[src/rtl/elastic_pipeline.sv]
// Elastic valid/ready register pipeline with collapsing bubbles,
// synchronous flush and a registered occupancy count.
module elastic_pipeline #(
  parameter int DATA_W = 32,
  parameter int DEPTH  = 4
) (
  input  logic                       clk,
  input  logic                       rst,
  input  logic                       in_valid,
  output logic                       in_ready,
  input  logic [DATA_W-1:0]          in_data,
  output logic                       out_valid,
  input  logic                       out_ready,
  output logic [DATA_W-1:0]          out_data,
  input  logic                       flush,
  output logic [$clog2(DEPTH+1)-1:0] count
);

  localparam int CW = $clog2(DEPTH+1);

  if (DEPTH < 2 || DEPTH > 8) begin : g_bad_depth
    $error("elastic_pipeline: DEPTH must be 2..8");
  end

  logic [DEPTH-1:0]  r_v;
  logic [DATA_W-1:0] r_data [DEPTH];
  logic [CW-1:0]     r_count;

  logic [DEPTH-1:0]  w_rdy;
  logic [DEPTH-1:0]  w_ld;
  logic [DEPTH-1:0]  w_v_nxt;
  logic              w_take;
  logic [CW-1:0]     w_cnt_nxt;

  // Backward ready chain, stage load enables and next valid/count
  always_comb begin
    w_rdy     = '0;
    w_ld      = '0;
    w_v_nxt   = r_v;
    w_take    = 1'b0;
    w_cnt_nxt = '0;
    w_rdy[DEPTH-1] = ~r_v[DEPTH-1] | out_ready;
    for (int i = DEPTH-2; i >= 0; i--) begin
      w_rdy[i] = ~r_v[i] | w_rdy[i+1];
    end
    w_take = in_valid & w_rdy[0] & ~flush;
    w_ld   = w_rdy & {DEPTH{~flush}};
    if (flush) begin
      w_v_nxt = '0;
    end else begin
      if (w_rdy[0]) w_v_nxt[0] = w_take;
      for (int i = 1; i < DEPTH; i++) begin
        if (w_rdy[i]) w_v_nxt[i] = r_v[i-1];
      end
    end
    for (int i = 0; i < DEPTH; i++) begin
      w_cnt_nxt = w_cnt_nxt + CW'(w_v_nxt[i]);
    end
  end

  // Valid bits and occupancy count
  always_ff @(posedge clk or posedge rst) begin
    if (rst) begin
      r_v     <= '0;
      r_count <= '0;
    end else begin
      r_v     <= w_v_nxt;
      r_count <= w_cnt_nxt;
    end
  end

  // Data registers move only with a real word; bubbles leave stale data
  always_ff @(posedge clk or posedge rst) begin
    if (rst) begin
      for (int i = 0; i < DEPTH; i++) r_data[i] <= '0;
    end else begin
      if (w_ld[0] && w_take) r_data[0] <= in_data;
      for (int i = 1; i < DEPTH; i++) begin
        if (w_ld[i] && r_v[i-1]) r_data[i] <= r_data[i-1];
      end
    end
  end

  assign in_ready  = w_rdy[0] & ~flush;
  assign out_valid = r_v[DEPTH-1];
  assign out_data  = r_data[DEPTH-1];
  assign count     = r_count;

endmodule

[config.mk]
export PLATFORM = asap7
export DESIGN_NAME = elastic_pipeline
export DESIGN_NICKNAME = d
export VERILOG_FILES = /design/src/rtl/elastic_pipeline.sv
export SDC_FILE = /design/constraint.sdc
export NUM_CORES = 1
export LEC_CHECK = 0
export BUFFER_PORTS_ARGS = -buffer_cell BUFx2_ASAP7_75t_R
export CAP_MARGIN = 5
export CORE_ASPECT_RATIO = 0.9
export CORE_UTILIZATION = 50
export CORNER = BC
export CTS_BUF_LIST = BUFx4_ASAP7_75t_R BUFx8_ASAP7_75t_R BUFx16f_ASAP7_75t_R
export DETAILED_ROUTE_END_ITERATION = 8
export PLACE_DENSITY = 0.71
export SYNTH_ARGS = -nofsm -noshare
export SYNTH_HDL_FRONTEND = slang
export SYNTH_SLANG_ARGS = --single-unit
[constraint.sdc]
# times in ps, capacitances in fF
create_clock -name clk -period 340 [get_ports clk]
set_clock_uncertainty 5 [all_clocks]
set_input_delay 0 -clock clk [delete_from_list [all_inputs] [get_ports clk]]
set_output_delay 0 -clock clk [all_outputs]
set_load 2 [all_outputs]
[asap7_excerpts/config.mk]
# Some lines of asap7/config.mk
# A value set with ?= is a default, which the design's own settings replace.
export DONT_USE_CELLS          = *x1p*_ASAP7* *xp*_ASAP7*
export DONT_USE_CELLS          += SDF* ICG*
export IO_PLACER_H             ?= M4
export IO_PLACER_V             ?= M5
export MIN_ROUTING_LAYER       ?= M2
export MIN_CLK_ROUTING_LAYER   ?= M4
export MAX_ROUTING_LAYER       ?= M7
[asap7_excerpts/tech.lef]
# Some lines of asap7/lef/asap7_tech_1x_201209.lef
LAYER M1
  TYPE ROUTING ;
  DIRECTION VERTICAL ;
  PITCH 0.036 ;
  WIDTH 0.018 ;
END M1
LAYER M2
  TYPE ROUTING ;
  DIRECTION HORIZONTAL ;
  WIDTH 0.018 ;
  PITCH 0.045 0.036 ;
END M2
LAYER M3
  TYPE ROUTING ;
  DIRECTION VERTICAL ;
  PITCH 0.036 ;
  WIDTH 0.018 ;
END M3
LAYER M4
  TYPE ROUTING ;
  DIRECTION HORIZONTAL ;
  PITCH 0.048 ;
  WIDTH 0.024 ;
END M4
LAYER M5
  TYPE ROUTING ;
  DIRECTION VERTICAL ;
  PITCH 0.048 ;
  WIDTH 0.024 ;
END M5
LAYER M6
  TYPE ROUTING ;
  DIRECTION HORIZONTAL ;
  PITCH 0.064 ;
  WIDTH 0.032 ;
END M6
LAYER M7
  TYPE ROUTING ;
  DIRECTION VERTICAL ;
  PITCH 0.064 ;
  WIDTH 0.032 ;
  TYPE ROUTING ;
  DIRECTION VERTICAL ;
END M7
# Some lines of asap7/lef/asap7sc7p5t_28_R_1x_220121a.lef
SITE asap7sc7p5t
  CLASS CORE ;
  SIZE 0.054 BY 0.270 ;
END asap7sc7p5t
[asap7_excerpts/setRC.tcl]
# Some lines of asap7/setRC.tcl
# kohm/um and fF/um, for estimates until the routed wires are extracted.
set_layer_rc -layer M2 -resistance 4.62311E-02 -capacitance 1.84542E-01
set_layer_rc -layer M3 -resistance 3.63251E-02 -capacitance 1.53955E-01
set_layer_rc -layer M4 -resistance 2.03083E-02 -capacitance 1.89434E-01
set_layer_rc -layer M5 -resistance 1.93005E-02 -capacitance 1.71593E-01
set_layer_rc -layer M6 -resistance 1.18619E-02 -capacitance 1.76146E-01
set_layer_rc -layer M7 -resistance 1.25311E-02 -capacitance 1.47030E-01
set_wire_rc -signal -resistance 3.23151E-02 -capacitance 1.73323E-01
set_wire_rc -clock -resistance 5.13971E-02 -capacitance 1.44549E-01
[asap7_excerpts/cells.lib]
/* Parts of the Liberty data used for synthesis and timing (excerpt, values as in the source). It
   holds, for a selection of cell families, the type with the most instances after synthesis of run
   1. Some cells of the worst setup path after layout of run 1 are included. Some of that path's
   arcs have their delay table, with only the index points near the path's slews and loads. Units
   and nominal conditions, the same in each file, are given once. Everything else is left out. */
/* asap7/lib/NLDM/asap7sc7p5t_AO_RVT_FF_nldm_211120.lib.gz */
library (asap7sc7p5t_AO_RVT_FF_nldm_211120) {
  delay_model : table_lookup;
  capacitive_load_unit (1,ff);
  leakage_power_unit : "1pW";
  time_unit : "1ps";
  voltage_unit : "1V";
  nom_temperature : 0;
  nom_voltage : 0.77;
  operating_conditions (PVT_0P77V_0C) {
    process : 1;
    temperature : 0;
    voltage : 0.77;
  }
  cell (AOI21x1_ASAP7_75t_R) {
    area : 0.11664;
    leakage_power () {
      value : 80.7926;
    }
    pin (Y) {
      direction : output;
      function : "(!A1 * !B) + (!A2 * !B)";
    }
    pin (A1) {
      direction : input;
      capacitance : 1.23979;
    }
    pin (A2) {
      direction : input;
      capacitance : 1.08977;
    }
    pin (B) {
      direction : input;
      capacitance : 1.24162;
    }
  }
}
/* asap7/lib/NLDM/asap7sc7p5t_INVBUF_RVT_FF_nldm_220122.lib.gz */
library (asap7sc7p5t_INVBUF_RVT_FF_nldm_211120) {
  lu_table_template (delay_template_7x7_x1) {
    variable_1 : input_net_transition;
    variable_2 : total_output_net_capacitance;
  }
  cell (BUFx2_ASAP7_75t_R) {
    area : 0.0729;
    pin (Y) {
      direction : output;
      function : "A";
      timing () {
        related_pin : "A";
        timing_sense : positive_unate;
        timing_type : combinational;
        cell_fall (delay_template_7x7_x1) {
          index_1 ("5, 10");
          index_2 ("1.44, 2.88");
          values ( \
            "13.3951, 15.6055", \
            "15.033, 17.2451" \
          );
        }
      }
    }
    pin (A) {
      direction : input;
      capacitance : 0.577042;
    }
  }
}
/* asap7/lib/NLDM/asap7sc7p5t_SIMPLE_RVT_FF_nldm_211120.lib.gz */
library (asap7sc7p5t_SIMPLE_RVT_FF_nldm_250407) {
  lu_table_template (delay_template_7x7) {
    variable_1 : input_net_transition;
    variable_2 : total_output_net_capacitance;
  }
  cell (AND2x2_ASAP7_75t_R) {
    area : 0.08748;
    pin (Y) {
      direction : output;
      function : "(A * B)";
      timing () {
        related_pin : "B";
        timing_sense : positive_unate;
        timing_type : combinational;
        cell_fall (delay_template_7x7) {
          index_1 ("80, 160, 320");
          index_2 ("1.44, 2.88");
          values ( \
            "30.38, 32.9329", \
            "40.1348, 43.0062", \
            "54.5025, 57.6843" \
          );
        }
      }
    }
    pin (A) {
      direction : input;
      capacitance : 0.565527;
    }
    pin (B) {
      direction : input;
      capacitance : 0.577011;
    }
  }
  cell (AND3x1_ASAP7_75t_R) {
    area : 0.08748;
    cell_leakage_power : 64.4823;
    leakage_power () {
      value : 64.4823;
    }
    pin (Y) {
      direction : output;
      function : "(A * B * C)";
    }
    pin (A) {
      direction : input;
      capacitance : 0.653322;
    }
    pin (B) {
      direction : input;
      capacitance : 0.612447;
    }
    pin (C) {
      direction : input;
      capacitance : 0.645417;
    }
  }
  cell (OR5x1_ASAP7_75t_R) {
    area : 0.11664;
    pin (Y) {
      direction : output;
      function : "(A) + (B) + (C) + (D) + (E)";
      timing () {
        related_pin : "B";
        timing_sense : positive_unate;
        timing_type : combinational;
        cell_fall (delay_template_7x7) {
          index_1 ("20, 40");
          index_2 ("1.44, 2.88, 5.76");
          values ( \
            "33.8186, 38.9584, 47.469", \
            "37.9151, 43.0967, 51.6327" \
          );
        }
      }
    }
    pin (A) {
      direction : input;
      capacitance : 0.56734;
    }
    pin (B) {
      direction : input;
      capacitance : 0.522478;
    }
    pin (C) {
      direction : input;
      capacitance : 0.520474;
    }
    pin (D) {
      direction : input;
      capacitance : 0.52088;
    }
    pin (E) {
      direction : input;
      capacitance : 0.561649;
    }
  }
}
/* asap7/lib/NLDM/asap7sc7p5t_SEQ_RVT_FF_nldm_220123.lib */
library (asap7sc7p5t_SEQ_RVT_FF_nldm_220123) {
  lu_table_template (delay_template_7x7) {
    variable_1 : input_net_transition;
    variable_2 : total_output_net_capacitance;
  }
  cell (DFFASRHQNx1_ASAP7_75t_R) {
    area : 0.37908;
    leakage_power () {
      value : 190.671;
    }
    pin (QN) {
      direction : output;
      function : "IQN";
      timing () {
        related_pin : "CLK";
        timing_sense : non_unate;
        timing_type : rising_edge;
        cell_fall (delay_template_7x7) {
          index_1 ("5, 10, 20");
          index_2 ("1.44, 2.88, 5.76, 11.52");
          values ( \
            "40.4407, 46.7566, 56.3899, 71.9257", \
            "41.9779, 48.2945, 57.9249, 73.4601", \
            "44.7739, 51.0991, 60.73, 76.2625" \
          );
        }
      }
    }
    pin (CLK) {
      direction : input;
      capacitance : 0.503152;
    }
    pin (D) {
      direction : input;
      capacitance : 0.623429;
    }
    pin (RESETN) {
      direction : input;
      capacitance : 0.802909;
    }
    pin (SETN) {
      direction : input;
      capacitance : 1.16446;
    }
    ff (IQN,IQNN) {
      clear : "!SETN";
      clocked_on : "CLK";
      next_state : "!D";
      preset : "!RESETN";
    }
  }
}
### The excerpt's cells in the synthesized netlist of run 1

Cells by type:

| cell type | number | total area (µm²) |
|---|---|---|
| DFFASRHQNx1 | 135 | 51.176 |
| AND3x1 | 128 | 11.197 |
| AOI21x1 | 99 | 11.547 |
| BUFx2 | 72 | 5.249 |
| AND2x2 | 2 | 0.175 |
| OR5x1 | 1 | 0.117 |
| types not in the excerpt (16) | 125 | 10.308 |
| all cells | 562 | 89.769 |

### Worst setup path after layout of run 1, arc by arc

Loads are pin plus wire capacitance. Wire resistance can move a delay away from a plain table lookup.

| launch | value |
|---|---|
| path kind | register to output |
| clock arrival at the launching flip-flop | 76.4 ps |

Arcs:

| cell type | pins | transitions | input wire delay (ps) | slew at the input (ps) | output load (fF) | cell delay (ps) | arrival at the output (ps) |
|---|---|---|---|---|---|---|---|
| DFFASRHQNx1 | CLK -> QN | rise -> fall | 0.0 | 10.2 | 5.12 | 55.5 | 131.9 |
| OR5x1 | B -> Y | fall -> fall | 0.4 | 39.7 | 2.21 | 40.5 | 172.8 |
| BUFx3 | A -> Y | fall -> fall | 0.2 | 20.2 | 47.41 | 45.7 | 218.7 |
| AND2x2 | B -> Y | fall -> fall | 13.5 | 99.8 | 0.83 | 31.7 | 263.9 |
| BUFx2 | A -> Y | fall -> fall | 0.1 | 8.8 | 2.30 | 15.8 | 279.8 |

| at the end point | value |
|---|---|
| arrival time | 280.0 ps |
| data required time | 335.0 ps |
| slack | 55.0 ps |

==> impl_metrics.py, run 1 <==
metrics = {
    "flow_run": {
        "cap_viol_max_count": 0,
    },
    "floorplan": {
        "floorplan.initialDensity": 0.5128,
        "rows": 46,
        "dieArea_sq_um": 237.2,
        "core_area_sq_um": 175.0,
        "num_io_pins": 74,
        "die_h_um": 14.71,
        "die_x_um": 16.12,
    },
    "timing": {
        "max_freq_mhz": 3508,
        "max-slew-margin-rel": 0.3697,
        "slew_viol_final": 0,
        "setup-tns-final_ps": 0,
        "setup-violations-final": 0,
        "rsz0062_at_grt": "no",
        "post-route-period-util": 0.8383,
        "final_hold_viol_count": 3,
        "tightest_slew_ps": 201.7,
        "fin_crit_ps": 285.0,
        "fin_ws_ps": 54.96,
        "timing.hold.ws_ps": -8.456,
    },
    "grt": {
        "grt_use_total": 0.08609,
        "grt_pass1_wl_um": 2692,
        "grt_pass1_vias": 5701,
        "grt_max_degree": 96,
        "grt_overflow": 0,
    },
    "logic_synthesis": {
        "syn_area_sq_um": 89.77,
        "yosysTopAreaCell": "DFFASRHQNx1",
        "synth.most_common_cell": "DFFASRHQNx1",
        "synth_top_area_share": 0.5701,
        "synthArstFlopShare": 1.000,
        "synth_seq_cells": 135,
        "avgSynthCellArea_sq_um": 0.1597,
        "ys_seq_area_frac": 0.5701,
        "yosys_warnings": 1,
        "synth.distinct_cells": 22,
        "synth_flop_cell": "DFFASRHQNx1",
        "yosys-top-cells-area": "DFFASRHQNx1, AOI21x1, AND3x1",
        "synth_cells": 562,
        "synth.top_cells.by_count": "DFFASRHQNx1, AND3x1, AOI21x1, INVx1, BUFx2",
    },
    "layout": {
        "design_area_sq_um": 119.4,
        "fin_cells": 1016,
        "nets": 949,
        "multi_input_area_sq_um": 29.58,
        "drive_gt1_frac": 0.3366,
        "regArea_sq_um": 51.18,
        "n_antenna_cell": 0,
        "fillers": 872,
        "synthToLayoutAreaGrowth_pct": 32.97,
    },
    "routing": {
        "drc": 0,
        "firstDrtPassIters": 3,
        "avgViaCountPerCell": 6.013,
        "drtIter0Drc": 179,
        "wl_um": 1572,
        "vias": 6109,
        "wl_per_cell_um": 1.547,
        "ant_nets": 0,
    },
    "clock_tree": {
        "cts.repair.resized": 0,
        "cts_tree": "built",
        "clkTransAtPathRegs_ps": 11,
        "clockRootBuffer": "BUFx4",
        "htreeDepth": 4,
        "clkSinkCount": 135,
        "clk_path_buf_depth": 2,
        "clk_latency_ps": 79,
        "cts_buffers": 17,
    },
    "setup_path": {
        "timing.rr.start": "r_v[2]",
        "worstRegToRegCells": 6,
        "critPathArrivalTime_ps": 280,
        "crit_type": "flip-flop to primary output",
        "setup.worst_path.start_class": "flip-flop",
        "r2r_slack_ps": 58,
        "worst_ep_required_time_ps": 335,
        "endpoint_kind": "primary output",
        "path_max_fanout": 34,
        "regToRegEndpoint": "r_data[106]",
    },
    "placed_design": {
        "dpl_cell_area_sq_um": 99.14,
        "gp_congestion": 0.5404,
        "dp_hpwl_um": 1043,
        "dp_slack_ps": 83.49,
        "port_buffers": 73,
        "place_inst": 798,
    },
    "pwr": {
        "peakVddDrop_v": 0.007030,
        "power_mw": 1.873,
        "power_density_nw_per_um2": 15690,
        "leakagePower_nw": 62.18,
    },
    "worst_hold_path": {
        "min_path_type": "input port to async pin",
    },
    "status": {
        "status": "complete, but fails checks",
        "violations": "negative hold slack",
    },
}
[per-layer routing]
metal	global-route usage	vias to the layer above	wire, um
M4	0.03038	39	124
M3	0.1688	290	793
M6	0	0	0
M2	0.2010	3372	616
M5	0.02313	0	38
M7	0	-	0
M1	-	2408	-
[registers in the layout, summed over array words and instances, names as in the netlist]
register and cells:
count 3, r_data 96, out_data 32, r_v 4
[logic make-up after synthesis]
group                    count (synthesis)  share of synthesized area
XOR/XNOR                                 2                   0.003573
flip-flops                             135                     0.5701
AND/OR/NAND/NOR                        141                     0.1402
buffers and inverters                  149                    0.09989
AO/OA/AOI/OAI                          133                     0.1835
other                                    1                  0.0004873
adder cells (fa/ha/maj)                  1                   0.002274
[power breakdown]
part | total (mW) | internal [mW] | switching (mW)
Clock | 0.795 | 0.515 | 0.280
Sequential | 0.798 | 0.704 | 0.0938
Combinational | 0.281 | 0.145 | 0.136
[what timing repair did]
item                                   in CTS  in global routing
endpoints found under the hold margin     183                 26
hold buffers                              167                 19
setup buffers                               0                  0
[cell type report]
type	count	area share
timing repair buffer	272	0.1687
inverter	73	0.02699
clock inverter	12	0.007573
sequential	135	0.4287
multi-input combinational	277	0.2478
tap	92	0.02247
tie	135	0.04947
clock buffer	20	0.04825
[placed cells by master (no fill, tap or decap), drive strengths merged, types with 2 or more instances in the layout]
cell and n:
AND3 128, NAND2 3, TIEHI 135, NOR2 3, BUF 292, AOI21 99
DFFASRHQN 135, AOI22 32, AND2 2, INV 85
[worst max-delay path by stage]
stage / startpoint / to / slack [ps] / depth (start not counted)
after floorplan: r_v[1] / count[1] / 76 / 7
after global placement: r_v[1] / r_data[121] / 88 / 5
after detailed placement: r_v[2] / r_data[120] / 83 / 5
after CTS: r_v[2] / in_ready / 60 / 4
after global routing: r_v[2] / in_ready / 47 / 4
final: r_v[2] / in_ready / 55 / 4
[stage by stage]
| step | util | hold slack, ps |
|---|---|---|
| final | 0.6819 | -8.456 |
| after global routing | 0.6819 | 0.5024 |
| after CTS | 0.6740 | -52.79 |
| after detailed placement | 0.5664 | 12.43 |
| after global placement | 0.5664 | 12.23 |
| after floorplan | - | 12.46 |
[worst max-delay path, stage by stage (launching register included)]
cell and delay, ps:
DFFASRHQNx1 55, OR5x1 41, BUFx3 46, AND2x2 32, BUFx2 16
(Power assumes the default switching activity.)
==> run 2, diff against run 1 <==
--- a/config.mk
+++ b/config.mk
@@ -12,7 +12,7 @@
 export CORNER = BC
 export CTS_BUF_LIST = BUFx4_ASAP7_75t_R BUFx8_ASAP7_75t_R BUFx16f_ASAP7_75t_R
 export DETAILED_ROUTE_END_ITERATION = 8
-export PLACE_DENSITY = 0.71
+export PLACE_DENSITY = 0.74
 export SYNTH_ARGS = -nofsm -noshare
 export SYNTH_HDL_FRONTEND = slang
 export SYNTH_SLANG_ARGS = --single-unit
==> constraint.sdc (replaced) <==
# times in ps, capacitances in fF
create_clock -name clk -period 230 [get_ports clk]
set_clock_uncertainty 5 [all_clocks]
set_input_delay 0 -clock clk [delete_from_list [all_inputs] [get_ports clk]]
set_output_delay 0 -clock clk [all_outputs]
set_load 2 [all_outputs]
==> run 2 against run 1 <==
Effect of this change:
- the run ends with negative setup slack unresolved
- largest cell class unchanged
- sequential power is 48% higher
- sequential share of layout area decreased by 0.83 points
- die area is the same
- largest power group is now clock
- critical path depth is 3 higher
- highest routed layer unchanged
- cell count is 1.8% higher
- clock-buffer cell count up 3
- wire length increased by 4.6%
==> impl_metrics.py, run 2 (synthesis gave the netlist of run 1 again) <==
metrics = {
    "setup_path": {
        "path_max_fanout": 3,
        "r2r_slack_ps": -3,
        "regToRegEndpoint": "count[0]",
        "critPathMostFrequentCell": "BUFx3",
        "critPathArrivalTime_ps": 289,
        "crit_chain": "OR5x1 -> BUFx3 -> AOI21x1 -> FAx1 -> BUFx3 -> BUFx3 -> XOR2x2",
        "critical_path_buf_inv_count": 3,
        "startpoint": "r_v[1]",
        "crit_cells": 7,
        "crit_type": "flip-flop to flip-flop",
        "cp-endpoint": "count[0]",
        "setup.worst_path.start_class": "flip-flop",
        "max_stage_delay_ps": 47,
        "worst_ep_required_time_ps": 286,
        "timing.rr.start": "r_v[1]",
        "path_delay_family": "buffers and inverters",
        "worst_path_max_delay_cell": "DFFASRHQNx1",
        "worstRegToRegCells": 7,
        "endpoint_kind": "flip-flop",
    },
    "routing": {
        "ant_nets": 0,
        "drtIter0Drc": 117,
        "wl_um": 1644,
        "vias": 6333,
        "wl_per_cell_um": 1.590,
        "drc": 0,
        "avgViaCountPerCell": 6.125,
        "firstDrtPassIters": 3,
    },
    "timing": {
        "setup-tns-final_ps": -5.731,
        "rsz0062_at_grt": "yes",
        "final_hold_viol_count": 0,
        "slew_viol_final": 0,
        "fin_ws_ps": -3.101,
        "max_freq_mhz": 4290,
        "post-route-period-util": 1.013,
        "tightest_slew_ps": 142.9,
        "max-slew-margin-rel": 0.5535,
        "setup-violations-final": 2,
        "fin_crit_ps": 233.1,
    },
    "clock_tree": {
        "clk_latency_ps": 78,
        "clk_path_buf_depth": 2,
        "htreeDepth": 4,
        "clkTransAtPathRegs_ps": 10,
        "clockRootBuffer": "BUFx4",
        "clkSinkCount": 135,
        "cts_buffers": 17,
        "cts_tree": "built",
    },
    "pwr": {
        "power_frac_clock": 0.426,
        "leakagePower_nw": 65.93,
        "peakVddDrop_v": 0.008776,
        "power_density_nw_per_um2": 22950,
        "p_int_mw": 2.060,
        "p_seq_frac": 0.422,
        "switching_power_mw": 0.7341,
        "netSwitchingFraction": 0.2628,
        "power.share.combinational": 0.152,
    },
    "placed_design": {
        "port_buffers": 73,
        "dp_hpwl_um": 1077,
        "gp_congestion": 0.5557,
        "dpl_cell_area_sq_um": 100.5,
    },
    "layout": {
        "synthToLayoutAreaGrowth_pct": 35.60,
        "drive_gt1_frac": 0.3493,
        "final_cell_mix": "BUFx2, DFFASRHQNx1, TIEHIx1",
        "design_area_sq_um": 121.7,
        "largest_register": "r_data",
        "nets": 968,
        "fillers": 827,
        "final_common_cell": "BUFx2",
        "n_antenna_cell": 0,
        "largest_reg_flops": 96,
    },
    "status": {
        "violations": "negative setup slack",
        "status": "complete, but fails checks",
    },
    "floorplan": {
        "dieArea_sq_um": 237.2,
        "die_x_um": 16.12,
        "rows": 46,
        "die_h_um": 14.71,
        "num_io_pins": 74,
        "floorplan.initialDensity": 0.5128,
        "core_area_sq_um": 175.0,
    },
    "grt": {
        "grt_pass1_wl_um": 2785,
        "grt_max_degree": 46,
        "grt_overflow": 0,
        "grt_use_total": 0.08864,
        "grt_pass1_vias": 5728,
    },
    "worst_hold_path": {
        "min_path_type": "input port to flip-flop",
    },
    "flow_run": {
        "cap_viol_max_count": 0,
    },
}
## run 2: power groups by stage
stage	Sequential [mW]	Clock, mW	Combinational [mW]
floorplan	1.18	0	0.300
global placement	1.19	0	0.334
detailed placement	1.20	0	0.341
CTS	1.18	1.20	0.417
global route	1.19	1.23	0.451
finish	1.18	1.19	0.424
## run 2: cell type report
type	instances	area [sq um]	area share
Tie cell	135	5.905	0.04851
Tap cell	92	2.683	0.02204
Timing Repair Buffer	291	22.34	0.1835
Clock buffer	23	6.211	0.05102
Sequential cell	135	51.18	0.4204
Multi-Input combinational cell	277	29.64	0.2435
Inverter	73	3.222	0.02647
Clock inverter	8	0.5540	0.004551
## run 2: worst min path at each step
| stage | start | end | slack [ps] | depth (start not counted) |
|---|---|---|---|---|
| final | in_data[1] | r_data[97] | 4 | 9 |
| after global routing | in_data[1] | r_data[97] | 3 | 9 |
| after CTS | in_data[29] | r_data[125] | -53 | 4 |
| after detailed placement | in_valid | r_v[0] | 18 | 3 |
| after global placement | in_valid | r_v[0] | 18 | 3 |
| after floorplan | in_data[4] | r_data[100] | 12 | 3 |
## run 2: worst min-delay path, stage by stage
cell and delay (ps):
BUFx2 11, BUFx2 12, BUFx2 12, INVx1 4, BUFx2 11, AND3x1 15, BUFx2 13, AOI22x1 6
BUFx2 13
## run 2: timing repair
| item | CTS | global route |
|---|---|---|
| hold buffers | 172 | 14 |
| endpoints found under the setup margin | 1 | 4 |
| gates resized for setup | 3 | 0 |
| pin swaps | 2 | 2 |
| gates cloned | 1 | 0 |
| endpoints found under the hold margin | 270 | 14 |
| setup buffers | 3 | 5 |
## run 2: metal layers
metal  part of all wire  track usage  vias up  routed length, um
M1                    -            -     2445                  -
M2                 0.38       0.2109     3507                632
M3                 0.50       0.1723      339                821
M4                0.087      0.02543       42                143
M7                    0            0        -                  0
M6                    0            0        0                  0
M5                0.028      0.02733        0                 46
## run 2: stage by stage
stage | utilization | setup slack [ps] | cells | hold slack [ps] | total power [mW]
floorplan | - | -18.37 | 696 | 12.46 | 1.476
global placement | 0.5740 | 15.85 | 808 | 18.44 | 1.524
detailed placement | 0.5740 | 10.72 | 808 | 17.89 | 1.536
CTS | 0.6871 | -4.265 | 1015 | -53.09 | 2.794
global route | 0.6954 | -8.455 | 1034 | 2.719 | 2.872
finish | 0.6954 | -3.101 | 1034 | 3.935 | 2.794
==> run 3, diff against run 2 <==
--- a/config.mk
+++ b/config.mk
@@ -12,6 +12,7 @@
 export CORNER = BC
 export CTS_BUF_LIST = BUFx4_ASAP7_75t_R BUFx8_ASAP7_75t_R BUFx16f_ASAP7_75t_R
 export DETAILED_ROUTE_END_ITERATION = 8
+export HOLD_SLACK_MARGIN = 15.0
 export PLACE_DENSITY = 0.74
 export SYNTH_ARGS = -nofsm -noshare
 export SYNTH_HDL_FRONTEND = slang
==> run 3 against run 2 <==
Effect of this change:
- the run now ends clean
- cell area increased by 2.4%
- clock-buffer cell count unchanged
- sequential power about the same
- first-iteration DRC count increased by 1.7%
- critical endpoint is now in_ready
- hold slack improved by 13 ps
- power increased by 0.55%
- via count increased by 3.2%
==> impl_metrics.py, run 3 (synthesis gave the netlist of run 1 again) <==
metrics = {
    "status": {
        "status": "complete, no violations",
    },
    "layout": {
        "n_antenna_cell": 0,
        "largest_register": "r_data",
        "design_area_sq_um": 124.6,
        "drive_gt1_frac": 0.3751,
        "multi_input_area_sq_um": 29.64,
        "fin_cells": 1073,
        "largest_reg_flops": 96,
        "synthToLayoutAreaGrowth_pct": 38.83,
        "final_cell_mix": "BUFx2, DFFASRHQNx1, TIEHIx1",
        "nets": 1007,
        "regArea_sq_um": 51.18,
        "fillers": 790,
        "final_common_cell": "BUFx2",
    },
    "setup_path": {
        "worst_path_max_delay_cell": "DFFASRHQNx1",
        "critPathArrivalTime_ps": 224,
        "path_delay_family": "simple AND/OR/NAND/NOR gates",
        "path_max_fanout": 6,
        "crit_type": "flip-flop to primary output",
        "endpoint_kind": "primary output",
        "setup.worst_path.start_class": "flip-flop",
        "critPathMostFrequentCell": "BUFx3",
        "crit_chain": "OR5x1 -> BUFx3 -> BUFx10 -> AND2x4 -> BUFx3",
        "critical_path_buf_inv_count": 3,
        "max_stage_delay_ps": 47,
        "worst_ep_required_time_ps": 225,
    },
    "grt": {
        "grt_use_total": 0.08897,
        "grt_pass1_wl_um": 2792,
        "grt_overflow": 0,
        "grt_max_degree": 48,
        "grt_pass1_vias": 5721,
    },
    "routing": {
        "wl_per_cell_um": 1.589,
        "drtIter0Drc": 119,
        "ant_nets": 0,
        "vias": 6533,
        "avgViaCountPerCell": 6.089,
        "drc": 0,
        "wl_um": 1705,
        "firstDrtPassIters": 4,
    },
    "clock_tree": {
        "clkTransAtPathRegs_ps": 10,
        "cts_buffers": 17,
        "htreeDepth": 4,
        "clockRootBuffer": "BUFx4",
        "clk_latency_ps": 77,
        "clkSinkCount": 135,
        "clk_path_buf_depth": 2,
        "cts_tree": "built",
    },
    "pwr": {
        "peakVddDrop_v": 0.008616,
        "leakagePower_nw": 67.86,
        "power_density_nw_per_um2": 22540,
    },
    "timing": {
        "setup-violations-final": 0,
        "post-route-period-util": 0.9941,
        "tightest_slew_ps": 154.8,
        "max-slew-margin-rel": 0.5161,
        "max_freq_mhz": 4374,
        "setup-tns-final_ps": 0,
        "slew_viol_final": 0,
        "fin_crit_ps": 228.6,
        "rsz0062_at_grt": "yes",
        "final_hold_viol_count": 0,
    },
    "floorplan": {
        "die_x_um": 16.12,
        "dieArea_sq_um": 237.2,
        "floorplan.initialDensity": 0.5128,
        "rows": 46,
        "core_area_sq_um": 175.0,
        "num_io_pins": 74,
        "die_h_um": 14.71,
    },
    "placed_design": {
        "dpl_cell_area_sq_um": 100.5,
        "port_buffers": 73,
        "place_inst": 808,
        "dp_hpwl_um": 1077,
        "gp_congestion": 0.5557,
    },
    "worst_hold_path": {
        "min_path_type": "input port to flip-flop",
    },
    "flow_run": {
        "cap_viol_max_count": 0,
    },
}
-- run 3: cell types whose count changed in the layout (fill, tap and decap cells not counted) --
cell   before  now
BUFx3      21   25
BUFx2     259  294
-- run 3: metal layers --
metal	global-route usage	vias to the layer above	routed length, um
M1	-	2523	-
M2	0.2119	3608	645
M3	0.1731	354	870
M4	0.02526	48	143
M5	0.02733	0	45
M6	0	0	0
M7	0	-	0
-- run 3: layout make-up --
| class | count | share of cell area |
|---|---|---|
| clock inverter | 8 | 0.004445 |
| inverter | 73 | 0.02585 |
| clock buffer | 23 | 0.04984 |
| sequential | 135 | 0.4106 |
| multi-input combinational | 277 | 0.2378 |
| tap | 92 | 0.02153 |
| timing repair buffer | 330 | 0.2025 |
| tie | 135 | 0.04738 |
-- run 3: metrics by stage --
step	setup WS, ps	total power, mW	utilization	hold slack [ps]
4_1_cts	-4.266	2.794	0.6871	-53.09
3_3_place_gp	15.85	1.524	0.5740	18.44
5_1_grt	-4.355	2.888	0.7120	15.12
3_5_place_dp	10.72	1.536	0.5740	17.89
6_report	1.363	2.809	0.7120	16.75
2_1_floorplan	-18.37	1.476	-	12.46
-- run 3: tightest hold or removal path, cell delays in order --
cell and delay [ps]:
BUFx2 11, BUFx2 12, BUFx2 12, BUFx2 12
INVx1 4, BUFx2 11, AND3x1 15, BUFx2 13
AOI22x1 7, BUFx2 14
-- run 3: power breakdown --
group	internal, mW	switching, mW
Sequential	1.04	0.139
Clock	0.799	0.392
Combinational	0.232	0.208
-- run 3: path summary, 6_finish.rpt --
path	to	slack [ps]	start	cells past startpoint
max reg2reg	count[0]	3	r_v[2]	7
min	r_data[103]	17	in_data[7]	10
min in group asynchronous	r_data[91]	29	rst	10
min reg2reg	r_data[88]	34	r_data[88]	1
max	in_ready	1	r_v[2]	5
max in group asynchronous	r_data[71]	89	rst	10
-- run 3: repair_timing --
action | in CTS | in global routing
pin swaps | 2 | 5
setup buffers | 3 | 8
gates resized for setup | 3 | 1
hold endpoints to repair | 270 | 56
hold buffers | 172 | 51
gates cloned | 1 | 0
setup endpoints to repair | 1 | 4
